### config.mk
export PLATFORM = ihp-sg13g2
export DESIGN_NAME = id_ex_pipe_reg
export DESIGN_NICKNAME = d
export VERILOG_FILES = /design/src/rtl/id_ex_pipe_reg.sv
export SDC_FILE = /design/constraint.sdc
export NUM_CORES = 1
export LEC_CHECK = 0
export BUFFER_PORTS_ARGS = -buffer_cell sg13g2_buf_2
export CAP_MARGIN = 40
export CORE_MARGIN = 18
export CORE_UTILIZATION = 35
export CTS_BUF_LIST = sg13g2_buf_2
export CTS_CLUSTER_DIAMETER = 80
export DETAILED_ROUTE_END_ITERATION = 16
export HOLD_SLACK_MARGIN = 0.12
export SLEW_MARGIN = 0
export SYNTH_ARGS = -nofsm -noshare
export SYNTH_HDL_FRONTEND = slang
export SYNTH_SLANG_ARGS = --single-unit
### constraint.sdc
create_clock -name clk_i -period 5.15 [get_ports clk_i]
set_input_delay 0.2575 -clock clk_i [delete_from_list [all_inputs] [get_ports clk_i]]
set_output_delay 0.2575 -clock clk_i [all_outputs]
set_load 0.05 [all_outputs]
### src/rtl/id_ex_pipe_reg.sv
// ID/EX pipeline register: captures the decoded bundle each cycle, with stall/flush
// handling, a RUN/HALTED drain state machine and a count of valid bundles issued to EX.
module id_ex_pipe_reg #(
    parameter int XLEN  = 32,
    parameter int CNT_W = 32
) (
    input  logic             clk_i,
    input  logic             rst_i,
    input  logic             stall_i,
    input  logic             flush_i,
    input  logic             resume_i,
    input  logic             valid_i,
    input  logic             is_halt_i,
    input  logic             is_branch_i,
    input  logic             is_jal_i,
    input  logic             is_jalr_i,
    input  logic             mem_write_en_i,
    input  logic             mem_read_en_i,
    input  logic             reg_write_en_i,
    input  logic             rd_src_optn_i,
    input  logic             alu_src_optn_i,
    input  logic [1:0]       alu_intent_i,
    input  logic [XLEN-1:0]  pc_i,
    input  logic [XLEN-1:0]  pc_plus4_i,
    input  logic [XLEN-1:0]  rs1_data_i,
    input  logic [XLEN-1:0]  rs2_data_i,
    input  logic [XLEN-1:0]  imm_i,
    input  logic [4:0]       rs1_addr_i,
    input  logic [4:0]       rs2_addr_i,
    input  logic [4:0]       rd_addr_i,
    input  logic [2:0]       funct3_i,
    input  logic             funct7b5_i,
    output logic             valid_o,
    output logic             is_halt_o,
    output logic             is_branch_o,
    output logic             is_jal_o,
    output logic             is_jalr_o,
    output logic             mem_write_en_o,
    output logic             mem_read_en_o,
    output logic             reg_write_en_o,
    output logic             rd_src_optn_o,
    output logic             alu_src_optn_o,
    output logic [1:0]       alu_intent_o,
    output logic [XLEN-1:0]  pc_o,
    output logic [XLEN-1:0]  pc_plus4_o,
    output logic [XLEN-1:0]  rs1_data_o,
    output logic [XLEN-1:0]  rs2_data_o,
    output logic [XLEN-1:0]  imm_o,
    output logic [4:0]       rs1_addr_o,
    output logic [4:0]       rs2_addr_o,
    output logic [4:0]       rd_addr_o,
    output logic [2:0]       funct3_o,
    output logic             funct7b5_o,
    output logic             halted_o,
    output logic [CNT_W-1:0] issued_cnt_o
);

    // Handshake: there is no backpressure from EX. valid_i marks a real decode bundle
    // at the sampling edge; valid_o marks a real bundle held for EX this cycle. A
    // bundle with valid_o=0 is a bubble and every other field is then zero.

    typedef enum logic {
        ST_RUN    = 1'b0,
        ST_HALTED = 1'b1
    } state_t;

    typedef struct packed {
        logic            valid;
        logic            is_halt;
        logic            is_branch;
        logic            is_jal;
        logic            is_jalr;
        logic            mem_write_en;
        logic            mem_read_en;
        logic            reg_write_en;
        logic            rd_src_optn;
        logic            alu_src_optn;
        logic [1:0]      alu_intent;
        logic [XLEN-1:0] pc;
        logic [XLEN-1:0] pc_plus4;
        logic [XLEN-1:0] rs1_data;
        logic [XLEN-1:0] rs2_data;
        logic [XLEN-1:0] imm;
        logic [4:0]      rs1_addr;
        logic [4:0]      rs2_addr;
        logic [4:0]      rd_addr;
        logic [2:0]      funct3;
        logic            funct7b5;
    } bundle_t;

    state_t           state_q;
    state_t           state_d;
    bundle_t          in_bundle;
    bundle_t          bundle_q;
    bundle_t          bundle_d;
    logic [CNT_W-1:0] cnt_q;
    logic             cnt_inc;
    logic             capture_valid;

    always_comb begin
        in_bundle              = '0;
        in_bundle.valid        = valid_i;
        in_bundle.is_halt      = is_halt_i;
        in_bundle.is_branch    = is_branch_i;
        in_bundle.is_jal       = is_jal_i;
        in_bundle.is_jalr      = is_jalr_i;
        in_bundle.mem_write_en = mem_write_en_i;
        in_bundle.mem_read_en  = mem_read_en_i;
        in_bundle.reg_write_en = reg_write_en_i;
        in_bundle.rd_src_optn  = rd_src_optn_i;
        in_bundle.alu_src_optn = alu_src_optn_i;
        in_bundle.alu_intent   = alu_intent_i;
        in_bundle.pc           = pc_i;
        in_bundle.pc_plus4     = pc_plus4_i;
        in_bundle.rs1_data     = rs1_data_i;
        in_bundle.rs2_data     = rs2_data_i;
        in_bundle.imm          = imm_i;
        in_bundle.rs1_addr     = rs1_addr_i;
        in_bundle.rs2_addr     = rs2_addr_i;
        in_bundle.rd_addr      = rd_addr_i;
        in_bundle.funct3       = funct3_i;
        in_bundle.funct7b5     = funct7b5_i;
    end

    // A real bundle is taken only in RUN with neither flush nor stall pending.
    assign capture_valid = (state_q == ST_RUN) && !flush_i && !stall_i && valid_i;

    always_ff @(posedge clk_i or posedge rst_i) begin
        if (rst_i) begin
            state_q <= ST_RUN;
        end else begin
            state_q <= state_d;
        end
    end

    always_comb begin
        state_d = state_q;
        case (state_q)
            ST_RUN: begin
                if (capture_valid && is_halt_i) begin
                    state_d = ST_HALTED;
                end
            end
            ST_HALTED: begin
                if (resume_i) begin
                    state_d = ST_RUN;
                end
            end
            default: state_d = ST_RUN;
        endcase
    end

    always_comb begin
        bundle_d = bundle_q;
        cnt_inc  = 1'b0;
        case (state_q)
            ST_RUN: begin
                if (flush_i) begin
                    bundle_d = '0;
                end else if (!stall_i) begin
                    if (valid_i) begin
                        bundle_d = in_bundle;
                        cnt_inc  = 1'b1;
                    end else begin
                        bundle_d = '0;
                    end
                end
            end
            // Draining: bubbles only, whatever the hazard unit or decoder present.
            ST_HALTED: bundle_d = '0;
            default:   bundle_d = '0;
        endcase
    end

    always_ff @(posedge clk_i or posedge rst_i) begin
        if (rst_i) begin
            bundle_q <= '0;
            cnt_q    <= '0;
        end else begin
            bundle_q <= bundle_d;
            if (cnt_inc) begin
                cnt_q <= cnt_q + CNT_W'(1);
            end
        end
    end

    assign valid_o        = bundle_q.valid;
    assign is_halt_o      = bundle_q.is_halt;
    assign is_branch_o    = bundle_q.is_branch;
    assign is_jal_o       = bundle_q.is_jal;
    assign is_jalr_o      = bundle_q.is_jalr;
    assign mem_write_en_o = bundle_q.mem_write_en;
    assign mem_read_en_o  = bundle_q.mem_read_en;
    assign reg_write_en_o = bundle_q.reg_write_en;
    assign rd_src_optn_o  = bundle_q.rd_src_optn;
    assign alu_src_optn_o = bundle_q.alu_src_optn;
    assign alu_intent_o   = bundle_q.alu_intent;
    assign pc_o           = bundle_q.pc;
    assign pc_plus4_o     = bundle_q.pc_plus4;
    assign rs1_data_o     = bundle_q.rs1_data;
    assign rs2_data_o     = bundle_q.rs2_data;
    assign imm_o          = bundle_q.imm;
    assign rs1_addr_o     = bundle_q.rs1_addr;
    assign rs2_addr_o     = bundle_q.rs2_addr;
    assign rd_addr_o      = bundle_q.rd_addr;
    assign funct3_o       = bundle_q.funct3;
    assign funct7b5_o     = bundle_q.funct7b5;
    assign halted_o       = (state_q == ST_HALTED);
    assign issued_cnt_o   = cnt_q;

endmodule
# Word-level counts from Yosys, hierarchy flattened
# Cells that the tools add are included.
[op_classes]
n_addsub = 1
mul = 0
div_mod_pow = 0
n_lt_le_gt_ge = 0
n_eq_ne = 1
shift = 0
n_mux = 11
bitwise_logic = 1
reduce_logical = 6
[ops]
columns = ["operator", "count"]
rows = [
  ["2-to-1 mux 191 bit", 3],
  ["case mux 191 bit (2 select lines)", 1],
  ["adder 32 x 1 -> 32 bit (second input constant)", 1],
  ["2-to-1 mux 1 bit", 6],
  ["logical AND 1 bit", 4],
  ["!= test 3 bit (second input constant)", 1],
  ["zero test 1 bit", 2],
  ["case mux 1 bit (2 select lines)", 1],
  ["inverter 1 bit", 1],
]
[word_totals]
register_bits = 224
latchBits = 0
ram_bits = 0
mem_bits_ro = 0
in_bits = 196
word_cells = 43
n_memories = 0

# Logic depth before layout (Yosys ltp)
# Gate-level depths: netlist (run 1).
[logic_depth]
depth_word = 7
ltp_mapped = 8
mapped_depth_nobuf = 5

# Worst setup path after synthesis (run 1)
# No wires, ideal clock.
[synth_path]
kind = "register to register"
start = "register cnt_q[0] (netlist: issued_cnt_o[0])"
end = "register cnt_q[31] (netlist: issued_cnt_o[31])"
arrival_time_ns = 1.305
path_slack_ns = 3.716
path_stages_with_launch = 6
synth_period_minus_slack_ns = 1.434
cell_sequence = "dfrbpq_1 -> nand3_1 -> nor4_2 -> nand4_1 -> nor3_1 -> xor2_1"
[synth_via]
elab_chain_len = 1
[synth_rtl]
columns = ["element", "line", "rtl"]
rows = [
  ["start: declaration", "96", "logic [CNT_W-1:0] cnt_q;"],
  ["start signal: assignment", "182", "cnt_q <= cnt_q + CNT_W'(1);"],
  ["adder 32 x 1 -> 32 bit", "182", ""],
]
# Every way passes these cells.
# A chain may end at the register's enable or synchronous reset.

# Final worst setup path (run 1)
[layout_path]
start = "register state_q (netlist: halted_o)"
end = "register state_q (netlist: halted_o)"
[layout_via]
elab_chain_len = 7
[layout_rtl]
columns = ["element", "line", "rtl"]
rows = [
  ["start: declaration", "91", "state_t state_q;"],
  ["start signal: assignment", "132", "state_q <= state_d;"],
  ["inverter 1 bit", "n/a", ""],
  ["logical AND 1 bit (3 in series)", "126", "assign capture_valid = (state_q == ST_RUN) && !flush_i && !stall_i && valid_i;"],
  ["logical AND 1 bit", "140", "if (capture_valid && is_halt_i) begin"],
  ["2-to-1 mux 1 bit", "140", ""],
  ["case mux 1 bit (2 select lines) *", "138", "case (state_q)"],
  ["named net state_d", "92", "state_t state_d;"],
]
# Mark *: on every way through the listed nets, which the timed path passes. The rest lies on a longest branch.

==> flow_summary.ini, run 1 <==
[status]
status = complete, no violations

[global_route]
grt_pass1_wl_um = 66900
grt.overflow.total = 0
grt_max_degree = 9
grt_pass1_vias = 8574
grt_use_total_pct = 9.56
grt_antenna_before_repair = 0

[detailed_routing]
drtAntennaViolNets = 0
routed_wl_um = 45400
drc = 0
wire_per_inst_um = 31.5
vias_per_cell = 5.73
metal2Wirelength_um = 23900
metal3_wirelength_um = 19600
first_pass_iters = 4
highest_layer = Metal5
drt_iter0_drc = 555
via_count = 8259
wl_metal4_um = 1910

[place]
placed_cells = 1215
hpwl_um = 32400
numPortBuffers = 419
place_congestion = 0.623

[floorplan]
start_util_pct = 35.4
ios = 420
dieArea_um2 = 60600
die_w_um = 246
taps = 0
coreArea_um2 = 43600
die_h_um = 246
row_count = 55

[flow_run]
drv_cap = 0

[yosys]
synth_flop_cell = dfrbpq_1
muxShareOfSynthArea_pct = 0
avgSynthCellArea_um2 = 20.7
synth_compound_area_share_pct = 13.5
ys_seq_elements = 224
synth_nets = 941
ys_warn_count = 1
syn_area_um2 = 15500
synth_xor_area_share_pct = 3.01
ys_seq_area_share_pct = 71.0
synthSimpleGateAreaFrac_pct = 3.25
syn_inst = 745
synth.distinct_cells = 21
synth_comb_area_leader = compound AO/OA/AOI/OAI gates

[clocking]
clk_pin_slew_ns = 0.10
root_buffer = buf_2
cts_sinks = 224
cts_tree = built
clkLatencyLatePin_ns = 0.44
cts_max_path_buffers = 3
htree_levels = 2
ctsResizeCount = 0
cts_made_buffers = 33

[critical_path]
start_kind = flop
max_stage_delay_ns = 0.36
cp_max_fo = 8
cpMostUsedCell = buf_1
path_buf_inv = 6
critPathSlowestCell = dlygate4sd3_1
path_cells = or2_1 -> nor2_1 -> buf_1 -> buf_1 -> buf_1 -> buf_1 -> buf_1 -> a21o_1 -> dlygate4sd3_1
cp-startpoint = halted_o$_DFF_PP0_
worstPathRequired_ns = 5.45
criticalPathCategory = flop to flop
cp.arrival_ns = 2.62
crit_family = buffers and inverters
critPathCaptureType = flop
worst_r2r_startpoint = halted_o$_DFF_PP0_

[timing]
rsz0062_at_grt = no
hold_viol = 0
max-slew-margin-rel_pct = 84.0
finalCritPeriodShare_pct = 45.0
drv_slew = 0
worstMarginPinSlew_ns = 0.400
max_freq_mhz = 432
skew_ns = 0.0309
drv_fanout = 0
min_period_ns = 2.32
final-setup-viol-count = 0
finalSetupTns_ns = 0

[final_layout]
final_nets = 1639
stdcell_count = 1441
synthToLayoutAreaGrowth_pct = 49.3
fillers = 2274
n_antenna_cell = 0
drive_above_1_share_pct = 31.5
fin_util_pct = 52.9

[pwr]
leakage_nw = 1480
vdd.ir_drop.worst_mv = 1.85
powerDensity_nw_per_um2 = 146

[worst_hold_path]
hold_path.class = primary input to flop
hp-start = valid_i
-- metal layers --
metal   track usage (%)  vias to the layer above
Metal1                -                     4052
Metal2             24.8                     3906
Metal3             14.5                      299
Metal4            0.129                        2
Metal5                0                        -
-- area by class of cell --
type / count / area [um^2] / area share, %
flip-flops and latches: 224 / 11000 / 47.6
repair buffers: 710 / 7660 / 33.2
multi-input cells: 277 / 3060 / 13.3
inverters: 197 / 1070 / 4.65
clock buffers: 33 / 299 / 1.30
-- repair_timing --
action / in CTS / in global routing
endpoints found under the setup margin: 0 / 0
setup buffers: 0 / 0
hold buffers: 193 / 0
hold endpoints to repair: 192 / 0
-- flip-flops by register name (all words and copies together) (netlist names), 2 cells and up --
name,cells
rs2_addr_o,5
alu_intent_o,2
rd_addr_o,5
rs1_data_o,32
rs1_addr_o,5
imm_o,32
pc_o,32
rs2_data_o,32
pc_plus4_o,32
issued_cnt_o,32
funct3_o,3
-- cell usage after synthesis, types with 2 or more instances --
master / n / share of area (%)
dfrbpq_1: 224 / 71
xnor2_1: 21 / 2.0
xor2_1: 11 / 1.0
nand3_1: 10 / 0.59
and4_1: 3 / 0.28
nand2_1: 10 / 0.47
nand4_1: 9 / 0.63
inv_1: 197 / 6.9
a21o_1: 2 / 0.16
nor2_1: 9 / 0.42
buf_1: 46 / 2.2
a22oi_1: 190 / 13
nor3_1: 5 / 0.29
-- placed cells by master (no fill, tap or decap), drive strengths merged --
cell type    count
and3             1
xnor2           21
nand4            9
a22oi          190
nor4             1
buf            550
and4             3
nor2             9
inv            197
nor2b            1
or2              1
nand2           10
dlygate4sd3    193
dfrbpq         224
a21o             2
nand3           10
and2             1
nor3             6
nand2b           1
xor2            11
-- through the flow --
stage	total power [mW]	setup slack (ns)	cell area, um^2	hold WS, ns
after floorplan	2.71	0.894	15500	0.368
after global placement	2.84	2.99	19600	0.269
after detailed placement	2.84	2.92	19600	0.269
after CTS	3.37	2.80	23100	0.171
after global routing	3.47	2.62	23100	0.154
final	3.37	2.83	23100	0.199
-- tightest hold or removal path, stage by stage --
cell	delay (ns)
buf_2	0.06
nand2b_1	0.11
nor3_2	0.11
xor2_1	0.06
-- logic make-up after synthesis --
logic type | count (synthesis)
AOI/OAI and AO/OA | 192
xor gates and xnor gates | 32
buffers and inverters | 244
DFF | 224
and+or+nand+nor | 53
-- report_power, final --
part | switching (mW) | internal [mW] | total (mW)
clock network | 0.357 | 0.128 | 0.486
registers | 0.0361 | 2.41 | 2.44
logic | 0.255 | 0.187 | 0.442
total | 0.648 | 2.72 | 3.37
-- final timing paths --
check                                                    end  slack (ns)  cells after the start
worst max-delay path                      halted_o$_DFF_PP0_        2.83                      9
worst min-delay path             issued_cnt_o[3]$_DFFE_PP0P_        0.20                      4
worst max register to register            halted_o$_DFF_PP0_        2.83                      9
worst min register to register  issued_cnt_o[31]$_DFFE_PP0P_        0.30                      1
max in group asynchronous                pc_o[7]$_DFFE_PP0P_        3.30                      9
min in group asynchronous              is_halt_o$_DFFE_PP0P_        0.52                      3
Note: power is estimated with default switching activity, not from simulation.
==> run 2: changes to the inputs <==
PLACE_DENSITY = 0.65   (was default)
clock period = 1.9 ns   (was 5.15 ns; I/O delays follow)
==> flow_summary.ini, run 2 (synthesized netlist as in run 1, its figures left out) <==
[clocking]
clkLatencyLatePin_ns = 0.42
htree_levels = 3
cts_setup_buffers = 0
ctsResizeCount = 0
root_buffer = buf_2
cts_made_buffers = 38
cts_max_path_buffers = 3
cts_sinks = 224
cts_hold_buf = 196
clk_pin_slew_ns = 0.09
cts_tree = built

[critical_path]
start_kind = primary input
cp_max_fo = 6
worst_r2r_startpoint = halted_o$_DFF_PP0_
cp-startpoint = stall_i
worstPathRequired_ns = 2.20
criticalPathCategory = primary input to flop
cp.arrival_ns = 1.97
critPathCaptureType = flop

[final_layout]
design_area_um2 = 23400
drive_above_1_share_pct = 31.8
final_nets = 1665
fillers = 2266
mostFrequentLayoutCell = buf_2
n_antenna_cell = 0
multiInputGateArea_um2 = 3060
synthToLayoutAreaGrowth_pct = 51.4
seq_area_um2 = 11000
mostFrequentLayoutCells = buf_2 (465), dfrbpq_1 (224), inv_1 (200), dlygate4sd3_1 (199), a22oi_1 (190)

[global_route]
grt_use_total_pct = 9.83
grt_pass1_vias = 8765
grt_max_degree = 9
grt.overflow.total = 0
grt_antenna_before_repair = 0
grt_pass1_wl_um = 68000

[floorplan]
taps = 0
start_util_pct = 35.4
coreArea_um2 = 43600
die_h_um = 246
ios = 420
die_w_um = 246
row_count = 55
dieArea_um2 = 60600

[pwr]
p_int_mw = 7.49
seqPwrFrac_pct = 71.2
powerDensity_nw_per_um2 = 398
clkPwrFrac_pct = 15.7
switching_share_pct = 19.5
finalPower_mw = 9.31
combPwrFrac_pct = 13.1
leakage_nw = 1460
vdd.ir_drop.worst_mv = 3.96
p_switching_mw = 1.82

[place]
place_congestion = 0.609
numPortBuffers = 419
preCtsSetupSlack_ns = 0.499
place_area_um2 = 19700
hpwl_um = 32800

[timing]
finalSetupTns_ns = 0
drv_fanout = 0
rsz0062_at_grt = no
worstMarginPinSlew_ns = 0.305
max-slew-margin-rel_pct = 87.8
skew_ns = 0.0253
finalCritPeriodShare_pct = 87.9
hold_viol = 0
drv_slew = 0
final-setup-viol-count = 0
max_freq_mhz = 599
whs_ns = 0.202
worst_slack_ns = 0.229
min_period_ns = 1.67

[detailed_routing]
wire_per_inst_um = 31.6
drc = 0
first_pass_iters = 5
drtAntennaViolNets = 0
routed_wl_um = 46600
via_count = 8371
vias_per_cell = 5.68
drt_iter0_drc = 499

[worst_hold_path]
hp-start = imm_i[21]
hold_path.class = primary input to flop

[status]
status = complete, no violations

[flow_run]
drv_cap = 0
## run 2: changes by cell type in the layout (fill, tap and decap cells not counted)
cell           before  now
buf_1              98  108
buf_2             452  465
dlygate4sd3_1     193  199
inv_1             197  200
inv_4               0    2
## run 2: power groups by stage
stage / combinational (mW) / clock, mW / sequential (mW)
6_report: 1.22 / 1.47 / 6.62
4_1_cts: 1.20 / 1.50 / 6.62
2_1_floorplan: 0.200 / 0 / 7.09
3_5_place_dp: 0.949 / 0 / 6.78
5_1_grt: 1.29 / 1.67 / 6.62
3_3_place_gp: 0.942 / 0 / 6.77
## run 2: final cells by class
cell class / instances / share of cell area, %
Clock buffer: 41 / 1.59
Clock inverter: 5 / 0.140
Inverter: 197 / 4.61
Multi-Input combinational cell: 277 / 13.1
Sequential cell: 224 / 46.9
Timing Repair Buffer: 731 / 33.7
## run 2: metrics by stage
step	utilization [%]	cells
3_5_place_dp	45.3	1230
2_1_floorplan	-	745
5_1_grt	53.7	1475
6_report	53.7	1475
3_3_place_gp	45.3	1230
4_1_cts	53.5	1472
## run 2: path summary, 6_finish.rpt
path / depth (start not counted) / endpoint / slack [ns]
max: 8 / issued_cnt_o[20]$_DFFE_PP0P_ / 0.23
min: 4 / imm_o[21]$_DFFE_PP0P_ / 0.20
max reg2reg: 5 / issued_cnt_o[20]$_DFFE_PP0P_ / 0.47
min reg2reg: 1 / issued_cnt_o[31]$_DFFE_PP0P_ / 0.29
max in group asynchronous: 6 / pc_plus4_o[28]$_DFFE_PP0P_ / 0.91
min in group asynchronous: 4 / rs1_addr_o[4]$_DFFE_PP0P_ / 0.48
## run 2: per-layer routing
layer	routed length [um]	GRT usage, %
Metal5	5	0
Metal2	24300	24.9
Metal3	19900	14.9
Metal4	2380	0.738
## run 2: worst max-delay path, cell delays in order
cell           delay [ns]
dlygate4sd3_1        0.38
buf_2                0.09
nand2b_1             0.10
dlygate4sd3_1        0.43
nor4_2               0.24
nand4_1              0.34
nor3_1               0.17
xor2_1               0.13
==> run 3: changes to the inputs <==
MAX_ROUTING_LAYER = Metal4   (was default)
PLACE_DENSITY = default   (was 0.65)
clock period = 1.85 ns   (was 1.9 ns; I/O delays follow)
==> flow_summary.ini, run 3 (synthesized netlist as in run 1, its figures left out) <==
[detailed_routing]
metal2Wirelength_um = 24100
vias_per_cell = 5.71
wire_per_inst_um = 31.3
drt_iter0_drc = 553
via_count = 8368
drc = 0
wl_metal4_um = 2330
drtAntennaViolNets = 0
metal3_wirelength_um = 19400
first_pass_iters = 4
routed_wl_um = 45900

[timing]
max-slew-margin-rel_pct = 86.9
drv_slew = 0
final-setup-viol-count = 0
worstMarginPinSlew_ns = 0.329
min_period_ns = 1.61
hold_viol = 0
drv_fanout = 0
max_freq_mhz = 623
skew_ns = 0.0166
worst_slack_ns = 0.244
rsz0062_at_grt = no
finalCritPeriodShare_pct = 86.8
finalSetupTns_ns = 0
whs_ns = 0.160

[global_route]
grt_use_total_pct = 13.3
grt_max_degree = 9
grt_pass1_vias = 8574
grt_antenna_before_repair = 0
grt_pass1_wl_um = 67000
grt.overflow.total = 0

[clocking]
cts_tree = built
clk_pin_slew_ns = 0.09
cts_setup_buffers = 0
clkLatencyLatePin_ns = 0.42
cts_max_path_buffers = 3
cts_hold_buf = 198
cts_sinks = 224
cts_made_buffers = 33
htree_levels = 2
ctsResizeCount = 0
root_buffer = buf_2

[critical_path]
crit_family = buffers and inverters
critPathCaptureType = flop
path_buf_inv = 4
critPathSlowestCell = dlygate4sd3_1
criticalPathCategory = primary input to flop
cp.arrival_ns = 1.91
worstPathRequired_ns = 2.15
cpMostUsedCell = dlygate4sd3_1
path_cells = dlygate4sd3_1 -> buf_2 -> nand2b_1 -> dlygate4sd3_1 -> nor3_2 -> dlygate4sd3_1 -> xor2_1
max_stage_delay_ns = 0.46
cp_max_fo = 6
start_kind = primary input

[floorplan]
ios = 420
row_count = 55
start_util_pct = 35.4
die_w_um = 246
dieArea_um2 = 60600
taps = 0
coreArea_um2 = 43600
die_h_um = 246

[pwr]
leakage_nw = 1460
vdd.ir_drop.worst_mv = 4.43
powerDensity_nw_per_um2 = 403
finalPower_mw = 9.40

[place]
hpwl_um = 32200
place_congestion = 0.765
numPortBuffers = 419
preCtsSetupSlack_ns = 0.405

[final_layout]
synthToLayoutAreaGrowth_pct = 51.1
drive_above_1_share_pct = 31.7
mostFrequentLayoutCells = buf_2 (457), dfrbpq_1 (224), dlygate4sd3_1 (198), inv_1 (196), a22oi_1 (190)
fillers = 2277
n_antenna_cell = 0
final_nets = 1664
mostFrequentLayoutCell = buf_2

[worst_hold_path]
hold_path.class = primary input to flop

[flow_run]
drv_cap = 0

[status]
status = complete, no violations
## run 3: cell types whose count changed in the layout (fill, tap and decap cells not counted), moves of 2 or more
| cell | previous run | this run |
|---|---|---|
| buf_2 | 465 | 457 |
| buf_4 | 0 | 2 |
| buf_8 | 0 | 2 |
| inv_1 | 200 | 196 |
## run 3: metrics by stage
stage | instances | area [um^2] | util [%]
after global routing | 1466 | 23400 | 53.6
final | 1466 | 23400 | 53.6
after CTS | 1466 | 23400 | 53.6
after floorplan | 745 | 15500 | -
after detailed placement | 1235 | 19800 | 45.5
after global placement | 1235 | 19800 | 45.5
## run 3: final timing paths
| path | depth (start not counted) | slack [ns] | endpoint | from |
|---|---|---|---|---|
| worst min register to register | 1 | 0.29 | issued_cnt_o[31]$_DFFE_PP0P_ | issued_cnt_o[31]$_DFFE_PP0P_ |
| max in group asynchronous | 6 | 0.87 | reg_write_en_o$_DFFE_PP0P_ | rst_i |
| min in group asynchronous | 4 | 0.41 | is_halt_o$_DFFE_PP0P_ | rst_i |
| worst max register to register | 6 | 0.41 | issued_cnt_o[31]$_DFFE_PP0P_ | issued_cnt_o[0]$_DFFE_PP0P_ |
| worst max-delay path | 7 | 0.24 | issued_cnt_o[3]$_DFFE_PP0P_ | stall_i |
| worst min-delay path | 5 | 0.16 | issued_cnt_o[4]$_DFFE_PP0P_ | flush_i |
## run 3: cell type report
cell class	count	area (um^2)	share of cell area, %
sequential	224	11000	47.0
timing repair buffer	735	7950	34.0
multi-input combinational	277	3060	13.1
inverter	197	1080	4.61
clock buffer	33	299	1.28
## run 3: worst min-delay path, cell delays in order
cell and delay, ns:
buf_2 0.05, or2_1 0.16, nor3_2 0.12, nand2_1 0.06, xnor2_1 0.06
## run 3: report_power, final
group | switching (mW) | total [mW] | internal [mW]
combinational | 0.723 | 1.26 | 0.536
sequential | 0.0956 | 6.80 | 6.70
clock | 0.987 | 1.35 | 0.357
## run 3: layer usage
| layer | share of wire, % | up-vias | track usage [%] |
|---|---|---|---|
| Metal5 | 0 | - | - |
| Metal4 | 5.1 | 0 | 0.674 |
| Metal3 | 42 | 309 | 14.3 |
| Metal2 | 53 | 3951 | 24.6 |
| Metal1 | - | 4108 | - |
